`config.mk`:
```
export PLATFORM = asap7
export DESIGN_NAME = clock_gen_multi
export DESIGN_NICKNAME = d
export VERILOG_FILES = /design/src/rtl/clock_gen_pkg.sv /design/src/rtl/clock_div_ch.sv /design/src/rtl/clock_gen_multi.sv
export SDC_FILE = /design/constraint.sdc
export NUM_CORES = 1
export LEC_CHECK = 0
export BUFFER_PORTS_ARGS = -buffer_cell BUFx2_ASAP7_75t_R
export CORE_ASPECT_RATIO = 0.5
export CORE_MARGIN = 1
export CORE_UTILIZATION = 35
export CORNER = TC
export CTS_CLUSTER_SIZE = 12
export DETAILED_ROUTE_END_ITERATION = 8
export PLACE_DENSITY = 0.54
export SYNTH_ARGS = -nofsm -noshare
export SYNTH_HDL_FRONTEND = slang
export SYNTH_SLANG_ARGS = --single-unit
```
`constraint.sdc`:
```
# times in ps, capacitances in fF
create_clock -name Clock_5K -period 844 [get_ports Clock_5K]
set_clock_uncertainty 15 [all_clocks]
set_input_delay 0 -clock Clock_5K [delete_from_list [all_inputs] [get_ports Clock_5K]]
set_output_delay 0 -clock Clock_5K [all_outputs]
set_load 1 [all_outputs]
```
`src/rtl/clock_gen_pkg.sv`:
```
// Shared constants and elaboration helpers for the clock generator.
// Divider half-periods and counter widths are computed here.
package clock_gen_pkg;

   localparam int DEF_CLK_HZ      = 5000;
   localparam int DEF_FAST_HZ     = 2500;
   localparam int DEF_SLOW_HZ     = 1;
   localparam int DEF_FAST_FACTOR = 500;

   // A return value of 0 flags an unusable output frequency to the caller.
   function automatic int half_period(input int clk_hz, input int out_hz);
      if (out_hz <= 0) return 0;
      return clk_hz / (2 * out_hz);
   endfunction

   function automatic bit divisible(input int num, input int den);
      return (den > 0) && ((num % den) == 0);
   endfunction

   function automatic int cnt_width(input int n);
      return (n <= 1) ? 1 : $clog2(n);
   endfunction

endpackage

```
`src/rtl/clock_div_ch.sv`:
```
// One divider channel: 50% square wave plus a rising-edge tick strobe.
// sel_b chooses between two half-periods; the caller clears on every switch.
module clock_div_ch
   import clock_gen_pkg::*;
#(
   parameter int HALF_A = 1,
   parameter int HALF_B = 1
) (
   input  logic clk,
   input  logic rst_n,
   input  logic en,
   input  logic clr,
   input  logic sel_b,
   output logic clk_o,
   output logic tick_o
);

   localparam int W = cnt_width((HALF_A > HALF_B) ? HALF_A : HALF_B);
   localparam logic [W-1:0] LIM_A = W'(HALF_A - 1);
   localparam logic [W-1:0] LIM_B = W'(HALF_B - 1);

   logic [W-1:0] cnt_q, cnt_d;
   logic [W-1:0] lim;
   logic         clk_q, clk_d;
   logic         tick_q, tick_d;

   always_comb begin
      lim    = sel_b ? LIM_B : LIM_A;
      cnt_d  = cnt_q;
      clk_d  = clk_q;
      tick_d = 1'b0;
      if (clr) begin
         cnt_d = '0;
         clk_d = 1'b0;
      end else if (en) begin
         if (cnt_q == lim) begin
            cnt_d  = '0;
            clk_d  = ~clk_q;
            // Tick only on the 0->1 toggle, registered alongside the wave.
            tick_d = ~clk_q;
         end else begin
            cnt_d = cnt_q + W'(1);
         end
      end
   end

   always_ff @(posedge clk or negedge rst_n) begin
      if (!rst_n) begin
         cnt_q  <= '0;
         clk_q  <= 1'b0;
         tick_q <= 1'b0;
      end else begin
         cnt_q  <= cnt_d;
         clk_q  <= clk_d;
         tick_q <= tick_d;
      end
   end

   assign clk_o  = clk_q;
   assign tick_o = tick_q;

endmodule

```
`src/rtl/clock_gen_multi.sv`:
```
// Two-channel clock generator: display-scan clock and timekeeping clock,
// with synchronous clear, run enable and a fast mode for the slow channel.
module clock_gen_multi
   import clock_gen_pkg::*;
#(
   parameter int CLK_HZ      = DEF_CLK_HZ,
   parameter int FAST_HZ     = DEF_FAST_HZ,
   parameter int SLOW_HZ     = DEF_SLOW_HZ,
   parameter int FAST_FACTOR = DEF_FAST_FACTOR
) (
   input  logic Clock_5K,
   input  logic Reset,
   input  logic Enable,
   input  logic Clear,
   input  logic Fast_Mode,
   output logic Clock_Fast,
   output logic Clock_Slow,
   output logic Tick_Fast,
   output logic Tick_Slow
);

   localparam int HALF_FAST   = half_period(CLK_HZ, FAST_HZ);
   localparam int HALF_SLOW   = half_period(CLK_HZ, SLOW_HZ);
   localparam int HALF_SLOW_T = (FAST_FACTOR > 0) ? HALF_SLOW / FAST_FACTOR : 0;

   if (!divisible(CLK_HZ, 2 * FAST_HZ) || HALF_FAST == 0) begin : g_bad_fast
      $fatal(1, "clock_gen_multi: CLK_HZ must be a nonzero multiple of 2*FAST_HZ");
   end
   if (!divisible(CLK_HZ, 2 * SLOW_HZ) || HALF_SLOW == 0) begin : g_bad_slow
      $fatal(1, "clock_gen_multi: CLK_HZ must be a nonzero multiple of 2*SLOW_HZ");
   end
   if (!divisible(HALF_SLOW, FAST_FACTOR) || HALF_SLOW_T == 0) begin : g_bad_factor
      $fatal(1, "clock_gen_multi: HALF_SLOW must be a nonzero multiple of FAST_FACTOR");
   end

   logic fast_mode_q, fast_mode_d;
   logic mode_chg;
   logic slow_clr;

   always_comb begin
      fast_mode_d = Fast_Mode;
      // A mode switch restarts the slow channel so its count never overshoots.
      mode_chg    = (Fast_Mode != fast_mode_q);
      slow_clr    = Clear | mode_chg;
   end

   always_ff @(posedge Clock_5K or negedge Reset) begin
      if (!Reset) fast_mode_q <= 1'b0;
      else        fast_mode_q <= fast_mode_d;
   end

   clock_div_ch #(
      .HALF_A (HALF_FAST),
      .HALF_B (HALF_FAST)
   ) u_fast (
      .clk    (Clock_5K),
      .rst_n  (Reset),
      .en     (Enable),
      .clr    (Clear),
      .sel_b  (1'b0),
      .clk_o  (Clock_Fast),
      .tick_o (Tick_Fast)
   );

   clock_div_ch #(
      .HALF_A (HALF_SLOW),
      .HALF_B (HALF_SLOW_T)
   ) u_slow (
      .clk    (Clock_5K),
      .rst_n  (Reset),
      .en     (Enable),
      .clr    (slow_clr),
      .sel_b  (fast_mode_q),
      .clk_o  (Clock_Slow),
      .tick_o (Tick_Slow)
   );

endmodule
```
# ---- Word-level counts from Yosys, hierarchy flattened
# Cells that the tools add are included.
dict set report word_totals {
  regBits 18
  n_memories 0
  mem_bits_ro 0
  latchBits 0
  ram_bits 0
  out_inout_bits 4
}
dict set report classes {
  add_sub_neg 2
  shifts 0
  eq_ne 3
  n_lt_le_gt_ge 0
  div_mod_pow 0
  n_reduce_logical 5
  n_mul 0
  n_bitwise 3
  n_mux 19
}
# operator n
set ops {}
lappend ops {{2-to-1 mux 12 bit} 4}
lappend ops {{2-to-1 mux 1 bit} 15}
lappend ops {{adder 12 x 1 -> 12 bit, second input constant} 1}
lappend ops {{equality test 12 bit} 1}
lappend ops {{nonzero test 2 bit} 3}
lappend ops {{AND reduction 2 bit} 2}
lappend ops {{!= test 2 bit, second input constant} 1}
lappend ops {{inverter 1 bit} 2}
lappend ops {{adder 1 bit, second input constant} 1}
lappend ops {{!= test 1 bit} 1}
lappend ops {{OR 1 bit} 1}

# ---- Depth between registers and ports, before layout
# Gate-level depths: netlist of run 1.
dict set report depth {
  ltp_word 5
  depth_mapped 5
  mapped_depth_nobuf 5
}

# ---- Modules after synthesis
# From an unflattened synthesis of run 1, not the netlist that was laid out.
dict set report unflattened {
  hier_cells 93
  area_unflattened_um2 13.720
}
# mod cells_each area_per_inst_um2 instances
set by_module_without_submodules {}
lappend by_module_without_submodules {{clock_div_ch at u_slow} 78 11.606 1}
lappend by_module_without_submodules {{clock_div_ch at u_fast} 9 1.341 1}
lappend by_module_without_submodules {clock_gen_multi 6 0.773 1}

# ---- Least setup slack after synthesis of run 1
# Ideal clock, no wire load.
dict set report synth_path {
  kind {reg-to-reg}
  start {register u_slow.cnt_q[1]}
  end {register u_slow.cnt_q[10]}
  setup_time_ps 18.8
  required_ps 810.2
  slack_ps 558.5
  period_less_slack_ps 285.5
  stages_incl_launch_ff 6
  path_buffers 0
  arrival_time_ps 251.8
  cell_sequence {DFFASRHQNx1 OR3x1 OR3x1 OR3x1 XOR2x2 AND2x2}
}
dict set report synth_between {
  elab_chain_len 4
}
# item line
set synth_lines {}
lappend synth_lines {{start: declaration} clock_div_ch.sv:22} ;# logic [W-1:0] cnt_q, cnt_d;
lappend synth_lines {{start signal: assignment} clock_div_ch.sv:53} ;# cnt_q <= cnt_d;
lappend synth_lines {{adder 12 x 1 -> 12 bit / equality test 12 bit (equally long branches)} {clock_div_ch.sv:42, clock_div_ch.sv:36}}
lappend synth_lines {{2-to-1 mux 12 bit (*)} clock_div_ch.sv:36} ;# if (cnt_q == lim) begin
lappend synth_lines {{2-to-1 mux 12 bit (*)} clock_div_ch.sv:35} ;# end else if (en) begin
lappend synth_lines {{2-to-1 mux 12 bit (*)} clock_div_ch.sv:32} ;# if (clr) begin
# Mark *: on every way between the ends. The rest lies on a longest branch, timed or not. The select of a mux whose other input is x is not followed.
# A chain may end at the register's enable or synchronous reset.

# ---- Worst setup path in the final report of run 1
# Ends and elaborated chain as after synthesis.

==> results by group, run 1 <==
Floorplanning
  • Die area: 70.7 um2
  • Starting Density: 36.5%
  • Die H: 6.47 um
  • Core region area: 38.3 um2
  • Row count: 16
  • I/O pin total: 9
  • Die X: 10.9 um

Pwr
  • Lkg Pwr: 11.8 nW
  • Peak VDD IR: 0.000513 V
  • P per Cell Area: 1960 nW/um2
  • Total Power: ~0.000034 W

Timing
  • RSZ-0062 raised after global routing: no
  • Max Freq: between 3000 and 4000 MHz
  • Minimum clock period: 305 ps
  • Fin crit share: 36.1%
  • Final setup viols: 0
  • Worst slew pin tran: 96.7 ps
  • Total negative setup slack: 0 ps
  • Slew margin rel.: 69.8%
  • Final Slew Violations: 0
  • Hold Fails Final Rpt: 0

Route
  • Vias: 1062
  • Routed wire length per instance: 1.63 um
  • ANT nets after route: 0
  • DRT Pass-1 Iters: 2
  • Final wirelength: about 270 um
  • Initial DRC count: 20
  • DR DRC count: 0
  • Vias per cell: about 6.4

Placed design
  • Final Wtd Congestion: 0.532
  • IO buf count: 8
  • Post-placement cell count: 149
  • Post-DP HPWL: 191 um

Synth
  • Synth top cells by count: DFFASRHQNx1 (17), AND3x1 (12), INVx1 (11)
  • Warnings, synthesis: 1
  • Yosys top cell by area: DFFASRHQNx1
  • Main combinational cell family by area after synthesis: simple AND/OR/NAND/NOR gates
  • Post-Syn Area: 14.0 um2
  • Main flop type after synthesis: DFFASRHQNx1
  • Post-synthesis simple-gate area fraction: roughly 31%
  • Synth area leaders: DFFASRHQNx1 (46%), AND3x1 (7.5%), XOR2x2 (4.6%)
  • Cells after Synth: 95
  • Register bit count reported by yosys: 17
  • Seq/Total Area, Yosys: a little under half
  • Post-synth ARST share: 100%
  • Post-synthesis compound-gate area fraction: 8.99%
  • Most common cell in the synthesized netlist: DFFASRHQNx1
  • Adder-cell share of the synthesized area: 0%
  • Synth unique cells: 26
  • Xor and xnor area share after synthesis: 9.40%
  • Top cell type's share of synthesized area: between 40% and 50%
  • Syn_area_per_cell: between 0.1 and 0.15 um2

CTS
  • Max H-tree Level: 1
  • Clk slew on worst S/H paths: 31 ps
  • Post-CTS sizing: 0
  • Total CTS buffers: 3
  • CTS root buf: BUFx2
  • Clk buf depth: 2
  • TritonCTS sink count: 17
  • CTS tree: done
  • Clock Latency Late Sink: approximately 46 ps

Setup path
  • Worst setup EP type: flip-flop
  • R2R depth: 5
  • Kind of critical path: reg2reg
  • Critical path required time: around 860 ps
  • Largest fanout on the critical path: 7
  • Worst path arrival time: between 300 and 400 ps
  • Setup slack, reg-to-reg: 539 ps
  • Crit start category: flip-flop
  • Worst r2r src: u_slow.cnt_q[1]
  • R2R Path End: u_slow.cnt_q[10]
  • Setup crit start: u_slow.cnt_q[1]

Finish
  • Final Non-Filler Cells: 167
  • Ratio of cells with drive above 1 in the final layout: 33.3%
  • Fill count: 216
  • Synthesis-to-layout area growth: 24.1%
  • Antenna cell count: 0
  • Nets: 141

Job
  • Max-Cap Viols: 0

GRT
  • First-pass GRT wire length: 474 um
  • GR Util All Layers: 5.25%
  • Remaining Overflow, GRT: 0
  • Largest net degree at the start of global routing: 18
  • Number of global-route vias before repair: 1022

Hold path
  • Min-Delay Path Class: in2async

Status
  • Status: complete, no violations
## area by class of cell
cell class              instances  area (um2)  area share [%]
inverters                      11       0.481            2.78
well taps                      32       0.933            5.39
multi-input cells              64        6.82            39.4
flip-flops and latches         17        6.44            37.2
tie cells                      17       0.744            4.29
clock buffers                   4       0.292            1.68
repair buffers                 22        1.60            9.26
## power breakdown
part           internal [W]  switching (W)
Combinational    0.00000305     0.00000346
Sequential        0.0000142    0.000000719
Clock            0.00000484     0.00000761
Total             0.0000221      0.0000118
## layout by cell type (no fill, tap or decap), types with 2 or more instances in the layout
master	instances
BUFx2	26
DFFASRHQNx1	17
TIEHIx1	17
AND3x1	12
INVx1	11
OR3x1	7
AND2x2	6
NAND2x1	4
XOR2x2	4
OAI21x1	4
AO21x1	3
OR4x1	3
NOR2x1	2
AND5x1	2
OR5x1	2
OA21x2	2
AND4x1	2
AND3x2	2
XNOR2x1	2
XNOR2x2	2
## sequential cells by signal, summed over array words and instances, names as in the netlist
register and cells:
u_fast.tick_o 1, fast_mode_q 1, u_slow.cnt_q 12, u_slow.clk_o 1
u_fast.clk_o 1, u_slow.tick_o 1
## metal layers
metal | vias to the layer above | wire (um) | global-route usage, %
M7 | - | 0 | 0
M6 | 0 | 0 | 0
M5 | 0 | 7 | 1.55
M4 | 7 | 18 | 1.34
M3 | 49 | 125 | 9.69
M2 | 610 | 123 | 13.1
M1 | 396 | - | -
## cell families after synthesis
| group | Yosys count |
|---|---|
| xor+xnor | 8 |
| compound gates | 11 |
| simple gates | 45 |
| buf+inv | 13 |
| other cells | 1 |
| flops | 17 |
## what timing repair did
action	CTS	global route
hold endpoints to repair	24	0
setup buffers	0	0
hold buffers	14	0
## worst max path at each step
stage	slack, ps	depth (start not counted)	endpoint
6_report	539	5	u_slow.cnt_q[10]
5_1_grt	533	5	u_slow.cnt_q[10]
4_1_cts	539	5	u_slow.cnt_q[10]
3_5_place_dp	545	5	u_slow.cnt_q[10]
3_3_place_gp	546	5	u_slow.cnt_q[10]
2_1_floorplan	558	5	u_slow.cnt_q[10]
## metrics by stage
stage | hold slack [ps] | utilization [%] | instance area (um2) | setup slack, ps
finish | 4.53 | 45.3 | 17.3 | 539
global placement | -5.56 | 41.8 | 16.0 | 546
CTS | 4.05 | 45.3 | 17.3 | 539
global route | 7.75 | 45.3 | 17.3 | 533
floorplan | -36.2 | - | 14.7 | 558
detailed placement | -6.01 | 41.8 | 16.0 | 545
## critical path, cell delays in order, from the launching register on
cell and delay [ps]:
DFFASRHQNx1 87, OR3x1 46, OR3x1 47, OR3x1 39
XOR2x2 35, AND2x2 19
No activity file was read; power rests on OpenSTA's default activity.
==> run 2, diff against run 1 <==
==> constraint.sdc (replaced) <==
# times in ps, capacitances in fF
create_clock -name Clock_5K -period 290 [get_ports Clock_5K]
set_clock_uncertainty 15 [all_clocks]
set_input_delay 0 -clock Clock_5K [delete_from_list [all_inputs] [get_ports Clock_5K]]
set_output_delay 0 -clock Clock_5K [all_outputs]
set_load 1 [all_outputs]
==> run 2 against run 1 <==
Core utilization up 2.7 points. Highest routed layer unchanged. Maximum frequency grew 9.2%. Via count rose by 1.3%. Flip-flop and latch count is the same.
==> results by group, run 2 (synthesis gave the netlist of run 1 again) <==
Pwr
  • Sw Share: 34.7% (-0.11 points)
  • P_int: 0.0000653 W (+200%)
  • P per Cell Area: 5440 nW/um2 (+180%)
  • Net Sw Power: 0.0000347 W (+190%)
  • Lkg Pwr: 14.0 nW (+19%)
  • Peak VDD IR: 0.00152 V (+200%)
  • Part of the power in the clock network: 36.5% (-0.3 points)
  • Total Power: 0.000100 W (+200%)
  • Sequential share of power: 42.4% (-1.6 points)
  • Comb power frac: 21.1% (+1.9 points)

Finish
  • Design Area, Final: 18.4 um2 (+6.1%)
  • Antenna cell count: 0 (unchanged)
  • Largest register FFs: 12 (unchanged)
  • Commonest non-fill, non-tap cell in the layout: BUFx2
  • Most frequent cells in the layout: BUFx2 (26), DFFASRHQNx1 (17), TIEHIx1 (17)
  • Top reg by flops: u_slow.cnt_q
  • Synthesis-to-layout area growth: 31.7%
  • Fill count: 231 (+6.9%)
  • Final Non-Filler Cells: 179 (+7.2%)
  • Final Util: 48.0% (+2.7 points)
  • Nets: 153 (+8.5%)
  • Ratio of cells with drive above 1 in the final layout: 38.8% (+5.4 points)

Status
  • Status: complete, no violations

Setup path
  • Crit start category: flip-flop
  • Kind of critical path: reg2reg
  • Worst path arrival time: 296 ps (-24 ps)
  • CP top delay family: simple AND/OR/NAND/NOR gates
  • R2R Path End: u_slow.cnt_q[7]
  • Crit path largest cell delay: 72 ps (-14 ps)
  • Worst Path Buf+Inv: 0 (unchanged)
  • Slowest CP cell: DFFASRHQNx1
  • Critical path required time: 307 ps (-553 ps)
  • Worst setup EP type: flip-flop
  • Crit-path cells: XOR2x2 -> AND3x2 -> OR5x2 -> OAI21x1 -> AND4x2
  • Largest fanout on the critical path: 4 (-3)
  • Setup slack, reg-to-reg: 11 ps (-528 ps)
  • WP depth: 5 (unchanged)
  • R2R depth: 5 (unchanged)
  • Worst r2r src: fast_mode_q

CTS
  • Clock Latency Late Sink: 45 ps (about the same)
  • TritonCTS sink count: 17 (unchanged)
  • Max H-tree Level: 1 (unchanged)
  • Total CTS buffers: 3 (unchanged)
  • Clk slew on worst S/H paths: 31 ps (about the same)
  • CTS tree: done
  • CTS root buf: BUFx2
  • Clk buf depth: 2 (unchanged)

Job
  • Max-Cap Viols: 0 (unchanged)

GRT
  • Remaining Overflow, GRT: 0 (unchanged)
  • Largest net degree at the start of global routing: 18 (unchanged)
  • GR Util All Layers: 5.28% (+0.031 points)
  • First-pass GRT wire length: 475 um (+0.21%)
  • Number of global-route vias before repair: 1003 (-1.9%)

Floorplanning
  • Row count: 16 (unchanged)
  • Core region area: 38.3 um2 (unchanged)
  • Starting Density: 36.5% (unchanged)
  • Die H: 6.47 um (unchanged)
  • I/O pin total: 9 (unchanged)
  • Die X: 10.9 um (unchanged)
  • Die area: 70.7 um2 (unchanged)

Route
  • ANT nets after route: 0 (unchanged)
  • Final wirelength: 278 um (+1.8%)
  • Routed wire length per instance: 1.55 um (-5.0%)
  • DR DRC count: 0 (unchanged)
  • Initial DRC count: 25 (+25%)
  • Vias: 1076 (+1.3%)
  • Vias per cell: 6.01 (-5.5%)
  • DRT Pass-1 Iters: 3 (+1)

Timing
  • Minimum clock period: 279 ps (-25.7 ps)
  • Worst slew pin tran: 74.0 ps (-22.7 ps)
  • Final Slew Violations: 0 (unchanged)
  • RSZ-0062 raised after global routing: no
  • Slew margin rel.: 76.9% (+7.1 points)
  • Final setup viols: 0 (unchanged)
  • Max Freq: 3590 MHz (+9.2%)
  • Total negative setup slack: 0 ps (unchanged)
  • Fin crit share: 96.2% (+60 points)
  • Hold Fails Final Rpt: 0 (unchanged)

Placed design
  • Placement Cell Area: 17.1 um2 (+6.6%)
  • IO buf count: 8 (unchanged)
  • Post-placement cell count: 161 (+8.1%)
  • Final Wtd Congestion: 0.556 (+4.5%)
  • Post-DP HPWL: 206 um (+8.1%)

Hold path
  • Min-Delay Path Class: in2async
## run 2: final cells by class
cell class,instances,area [um2],area share (%)
Tie cell,17,0.744,4.05
Clock buffer,4,0.292,1.59
Multi-Input combinational cell,64,6.82,37.1
Sequential cell,17,6.44,35.1
Inverter,11,0.481,2.62
Timing Repair Buffer,34,2.65,14.4
Tap cell,32,0.933,5.08
## run 2: per-stage QoR
| stage | hold slack [ps] | setup WS [ps] |
|---|---|---|
| after detailed placement | -5.30 | 12.9 |
| after CTS | 3.10 | 11.6 |
| after global placement | -4.98 | 14.4 |
| after global routing | 4.36 | 5.10 |
| after floorplan | -36.2 | 4.48 |
| final | 4.14 | 11.1 |
## run 2: how the worst max path moves through the flow
stage / from / endpoint / slack [ps]
6_report: fast_mode_q / u_slow.cnt_q[7] / 11
2_1_floorplan: u_slow.cnt_q[1] / u_slow.cnt_q[10] / 4
5_1_grt: u_slow.cnt_q[6] / u_slow.cnt_q[11] / 5
3_3_place_gp: u_slow.cnt_q[6] / u_slow.cnt_q[11] / 14
4_1_cts: u_slow.cnt_q[6] / u_slow.cnt_q[11] / 12
3_5_place_dp: fast_mode_q / u_slow.cnt_q[7] / 13
## run 2: layer usage
| metal | vias to the layer above | global-route usage, % | wire (um) | share of wire [%] |
|---|---|---|---|---|
| M1 | 420 | - | - | - |
| M3 | 39 | 9.92 | 126 | 45 |
| M4 | 9 | 1.40 | 15 | 5.4 |
| M5 | 0 | 1.55 | 6 | 2.2 |
| M6 | 0 | 0 | 0 | 0 |
| M2 | 608 | 13.0 | 128 | 46 |
| M7 | - | 0 | 0 | 0 |
## run 2: repair_timing
action,in CTS,in global routing
hold buffers,14,0
hold endpoints to repair,24,0
setup buffers,0,0
gates resized for setup,0,0
## run 2: power groups by stage
stage	clock network [W]	registers, W	logic [W]
floorplan	0	0.0000438	0.0000122
global placement	0	0.0000438	0.0000176
detailed placement	0	0.0000438	0.0000177
CTS	0.0000376	0.0000424	0.0000211
global route	0.0000393	0.0000425	0.0000223
finish	0.0000365	0.0000424	0.0000211
## run 2: worst reg2reg max path: cells and delay by family (launching register included)
family           cells  stage delay [ps]
AND/OR/NAND/NOR      3              124
flip-flops           1               72
XOR/XNOR             1               39
AO/OA/AOI/OAI        1               15
==> run 3, diff against run 2 <==
--- a/config.mk
+++ b/config.mk
@@ -6,13 +6,15 @@
 export NUM_CORES = 1
 export LEC_CHECK = 0
 export BUFFER_PORTS_ARGS = -buffer_cell BUFx2_ASAP7_75t_R
+export CELL_PAD_IN_SITES_DETAIL_PLACEMENT = 0
+export CELL_PAD_IN_SITES_GLOBAL_PLACEMENT = 1
 export CORE_ASPECT_RATIO = 0.5
 export CORE_MARGIN = 1
 export CORE_UTILIZATION = 35
 export CORNER = TC
 export CTS_CLUSTER_SIZE = 12
 export DETAILED_ROUTE_END_ITERATION = 8
-export PLACE_DENSITY = 0.54
+export PLACE_DENSITY = 0.62
 export SYNTH_ARGS = -nofsm -noshare
 export SYNTH_HDL_FRONTEND = slang
 export SYNTH_SLANG_ARGS = --single-unit
--- a/constraint.sdc
+++ b/constraint.sdc
@@ -3,4 +3,4 @@
 set_clock_uncertainty 15 [all_clocks]
 set_input_delay 0 -clock Clock_5K [delete_from_list [all_inputs] [get_ports Clock_5K]]
 set_output_delay 0 -clock Clock_5K [all_outputs]
-set_load 1 [all_outputs]
+set_load 5 [all_outputs]
==> run 3 against run 2 <==
Global-route usage increased by 0.060 points. Core utilization did not move. Worst hold slack got worse by 2.3 ps. Clock power is essentially flat. Flip-flop and latch count unchanged. Non-clock buffer count is the same. Highest routed layer unchanged. Cell count did not move. Critical endpoint unchanged. Maximum frequency decreased by 1.4%. Die area stayed put. Combinational power grew 5%. Wire length is 0.72% higher.
==> results by group, run 3 (synthesis gave the netlist of run 1 again) <==
Timing
  • Final hold slack: 1.88 ps (-2.26 ps)
  • Worst slew pin tran: 78.8 ps (+4.74 ps)
  • Hold Fails Final Rpt: 0 (unchanged)
  • Total negative setup slack: 0 ps (unchanged)
  • RSZ-0062 raised after global routing: no
  • Minimum clock period: 283 ps (+3.93 ps)
  • Setup ws final: 7.19 ps (-3.93 ps)
  • Fin crit share: 97.5% (+1.4 points)
  • Final Slew Violations: 0 (unchanged)
  • Final setup viols: 0 (unchanged)
  • Max Freq: 3540 MHz (-1.4%)
  • Slew margin rel.: 75.4% (-1.5 points)

Finish
  • Most frequent cells in the layout: BUFx2 (26), DFFASRHQNx1 (17), TIEHIx1 (17)
  • Multi-input gate area: 6.82 um2 (unchanged)
  • Final Util: 48.0% (unchanged)
  • Nets: 153 (unchanged)
  • Commonest non-fill, non-tap cell in the layout: BUFx2
  • Design Area, Final: 18.4 um2 (unchanged)
  • Largest register FFs: 12 (unchanged)
  • Synthesis-to-layout area growth: 31.7% (unchanged)
  • Register area: 6.44 um2 (unchanged)
  • Antenna cell count: 0 (unchanged)
  • Ratio of cells with drive above 1 in the final layout: 38.8% (unchanged)
  • Top reg by flops: u_slow.cnt_q
  • Fill count: 225 (-2.6%)

CTS
  • Max H-tree Level: 1 (unchanged)
  • CTS tree: done
  • TritonCTS sink count: 17 (unchanged)
  • Total CTS buffers: 3 (unchanged)
  • CTS root buf: BUFx2
  • Clock Latency Late Sink: 46 ps (about the same)
  • Clk slew on worst S/H paths: 32 ps (+2 ps)
  • Clk buf depth: 2 (unchanged)
  • # Post-CTS Setup Buffers: 0 (unchanged)

Route
  • Initial DRC count: 29 (+16%)
  • DR WL M4: 23 um (+53%)
  • Routed wire length per instance: 1.56 um (+0.72%)
  • ANT nets after route: 0 (unchanged)
  • DRT Pass-1 Iters: 3 (unchanged)
  • Final wirelength: 280 um (+0.72%)
  • DR DRC count: 0 (unchanged)
  • M3 WL: 121 um (-4.0%)
  • Uppermost routed layer: M5
  • Vias: 1062 (-1.3%)
  • WL M2: 128 um (unchanged)
  • Vias per cell: 5.93 (-1.3%)

Placed design
  • Final Wtd Congestion: 0.527 (-5.1%)
  • Post-DP HPWL: 199 um (-3.4%)
  • Pre-CTS setup slack: 8.72 ps (-4.15 ps)
  • Placement Cell Area: 17.1 um2 (unchanged)
  • IO buf count: 8 (unchanged)

Floorplanning
  • Die H: 6.47 um (unchanged)
  • I/O pin total: 9 (unchanged)
  • Row count: 16 (unchanged)
  • Die area: 70.7 um2 (unchanged)
  • Starting Density: 36.5% (unchanged)
  • Core region area: 38.3 um2 (unchanged)
  • Die X: 10.9 um (unchanged)

Pwr
  • Sw Share: 35.7% (+0.95 points)
  • P per Cell Area: 5510 nW/um2 (+1.3%)
  • Comb power frac: 21.8% (+0.7 points)
  • Part of the power in the clock network: 36.3% (-0.2 points)
  • P_int: 0.0000651 W (-0.21%)
  • Net Sw Power: 0.0000361 W (+4.0%)
  • Peak VDD IR: 0.00146 V (-4.0%)
  • Sequential share of power: 41.9% (-0.5 points)
  • Lkg Pwr: 14.0 nW (-0.11%)

Setup path
  • Setup slack, reg-to-reg: 7 ps (-4 ps)
  • Worst path arrival time: 299 ps (+3 ps)
  • Worst setup EP type: flip-flop
  • R2R Path End: u_slow.cnt_q[7]
  • Kind of critical path: reg2reg
  • Crit start category: flip-flop
  • R2R depth: 5 (unchanged)
  • Largest fanout on the critical path: 4 (unchanged)
  • Worst r2r src: fast_mode_q
  • Critical path required time: 306 ps (about the same)

Hold path
  • Hold endpoint: u_fast.clk_o
  • Min-Delay Path Class: in2reg
  • Worst Min Path Start: Clear
  • Hold path depth: 5

Job
  • Max-Cap Viols: 0 (unchanged)

GRT
  • Remaining Overflow, GRT: 0 (unchanged)
  • Number of global-route vias before repair: 969 (-3.4%)
  • First-pass GRT wire length: 474 um (-0.21%)
  • Largest net degree at the start of global routing: 18 (unchanged)
  • GR Util All Layers: 5.34% (+0.060 points)

Status
  • Status: complete, no violations
==> run 3: layout make-up <==
class,instances,area share (%)
well taps,32,5.08
inverters,11,2.62
flip-flops and latches,17,35.1
tie cells,17,4.05
repair buffers,34,14.4
multi-input cells,64,37.1
clock buffers,4,1.59
==> run 3: timing repair <==
action / CTS / global route
hold endpoints to repair: 26 / 0
hold buffers: 14 / 0
endpoints found under the setup margin: 0 / 0
gates resized for setup: 0 / 0
==> run 3: how the worst max path moves through the flow <==
stage	start	to	slack [ps]	depth (start not counted)
after CTS	fast_mode_q	u_slow.cnt_q[7]	8	5
after floorplan	u_slow.cnt_q[1]	u_slow.cnt_q[10]	4	5
after global routing	fast_mode_q	u_slow.cnt_q[7]	0.7	5
after global placement	fast_mode_q	u_slow.cnt_q[7]	12	5
after detailed placement	fast_mode_q	u_slow.cnt_q[7]	9	5
final	fast_mode_q	u_slow.cnt_q[7]	7	5
==> run 3: routing by layer <==
layer  vias to the layer above  global-route usage, %
M5                           0                   1.17
M3                          50                   9.46
M1                         420                      -
M6                           0                      0
M2                         588                   13.4
M7                           -                      0
M4                           4                   2.12
==> run 3: critical path: stages (launching register included) <==
cell	delay [ps]
DFFASRHQNx1	75
XOR2x2	39
AND3x2	24
OR5x2	64
OAI21x1	15
AND4x2	35
==> run 3: power by group through the flow <==
stage	Clock, W	Sequential (W)	Combinational, W
2_1_floorplan	0	0.0000438	0.0000134
3_3_place_gp	0	0.0000438	0.0000187
3_5_place_dp	0	0.0000439	0.0000187
4_1_cts	0.0000373	0.0000424	0.0000220
5_1_grt	0.0000389	0.0000425	0.0000234
6_report	0.0000367	0.0000424	0.0000221
==> run 3: per-stage QoR <==
stage / power (W) / instances
detailed placement: 0.0000626 / 161
global route: 0.000105 / 179
global placement: 0.0000626 / 161
finish: 0.000101 / 179
floorplan: 0.0000572 / 111
CTS: 0.000102 / 179
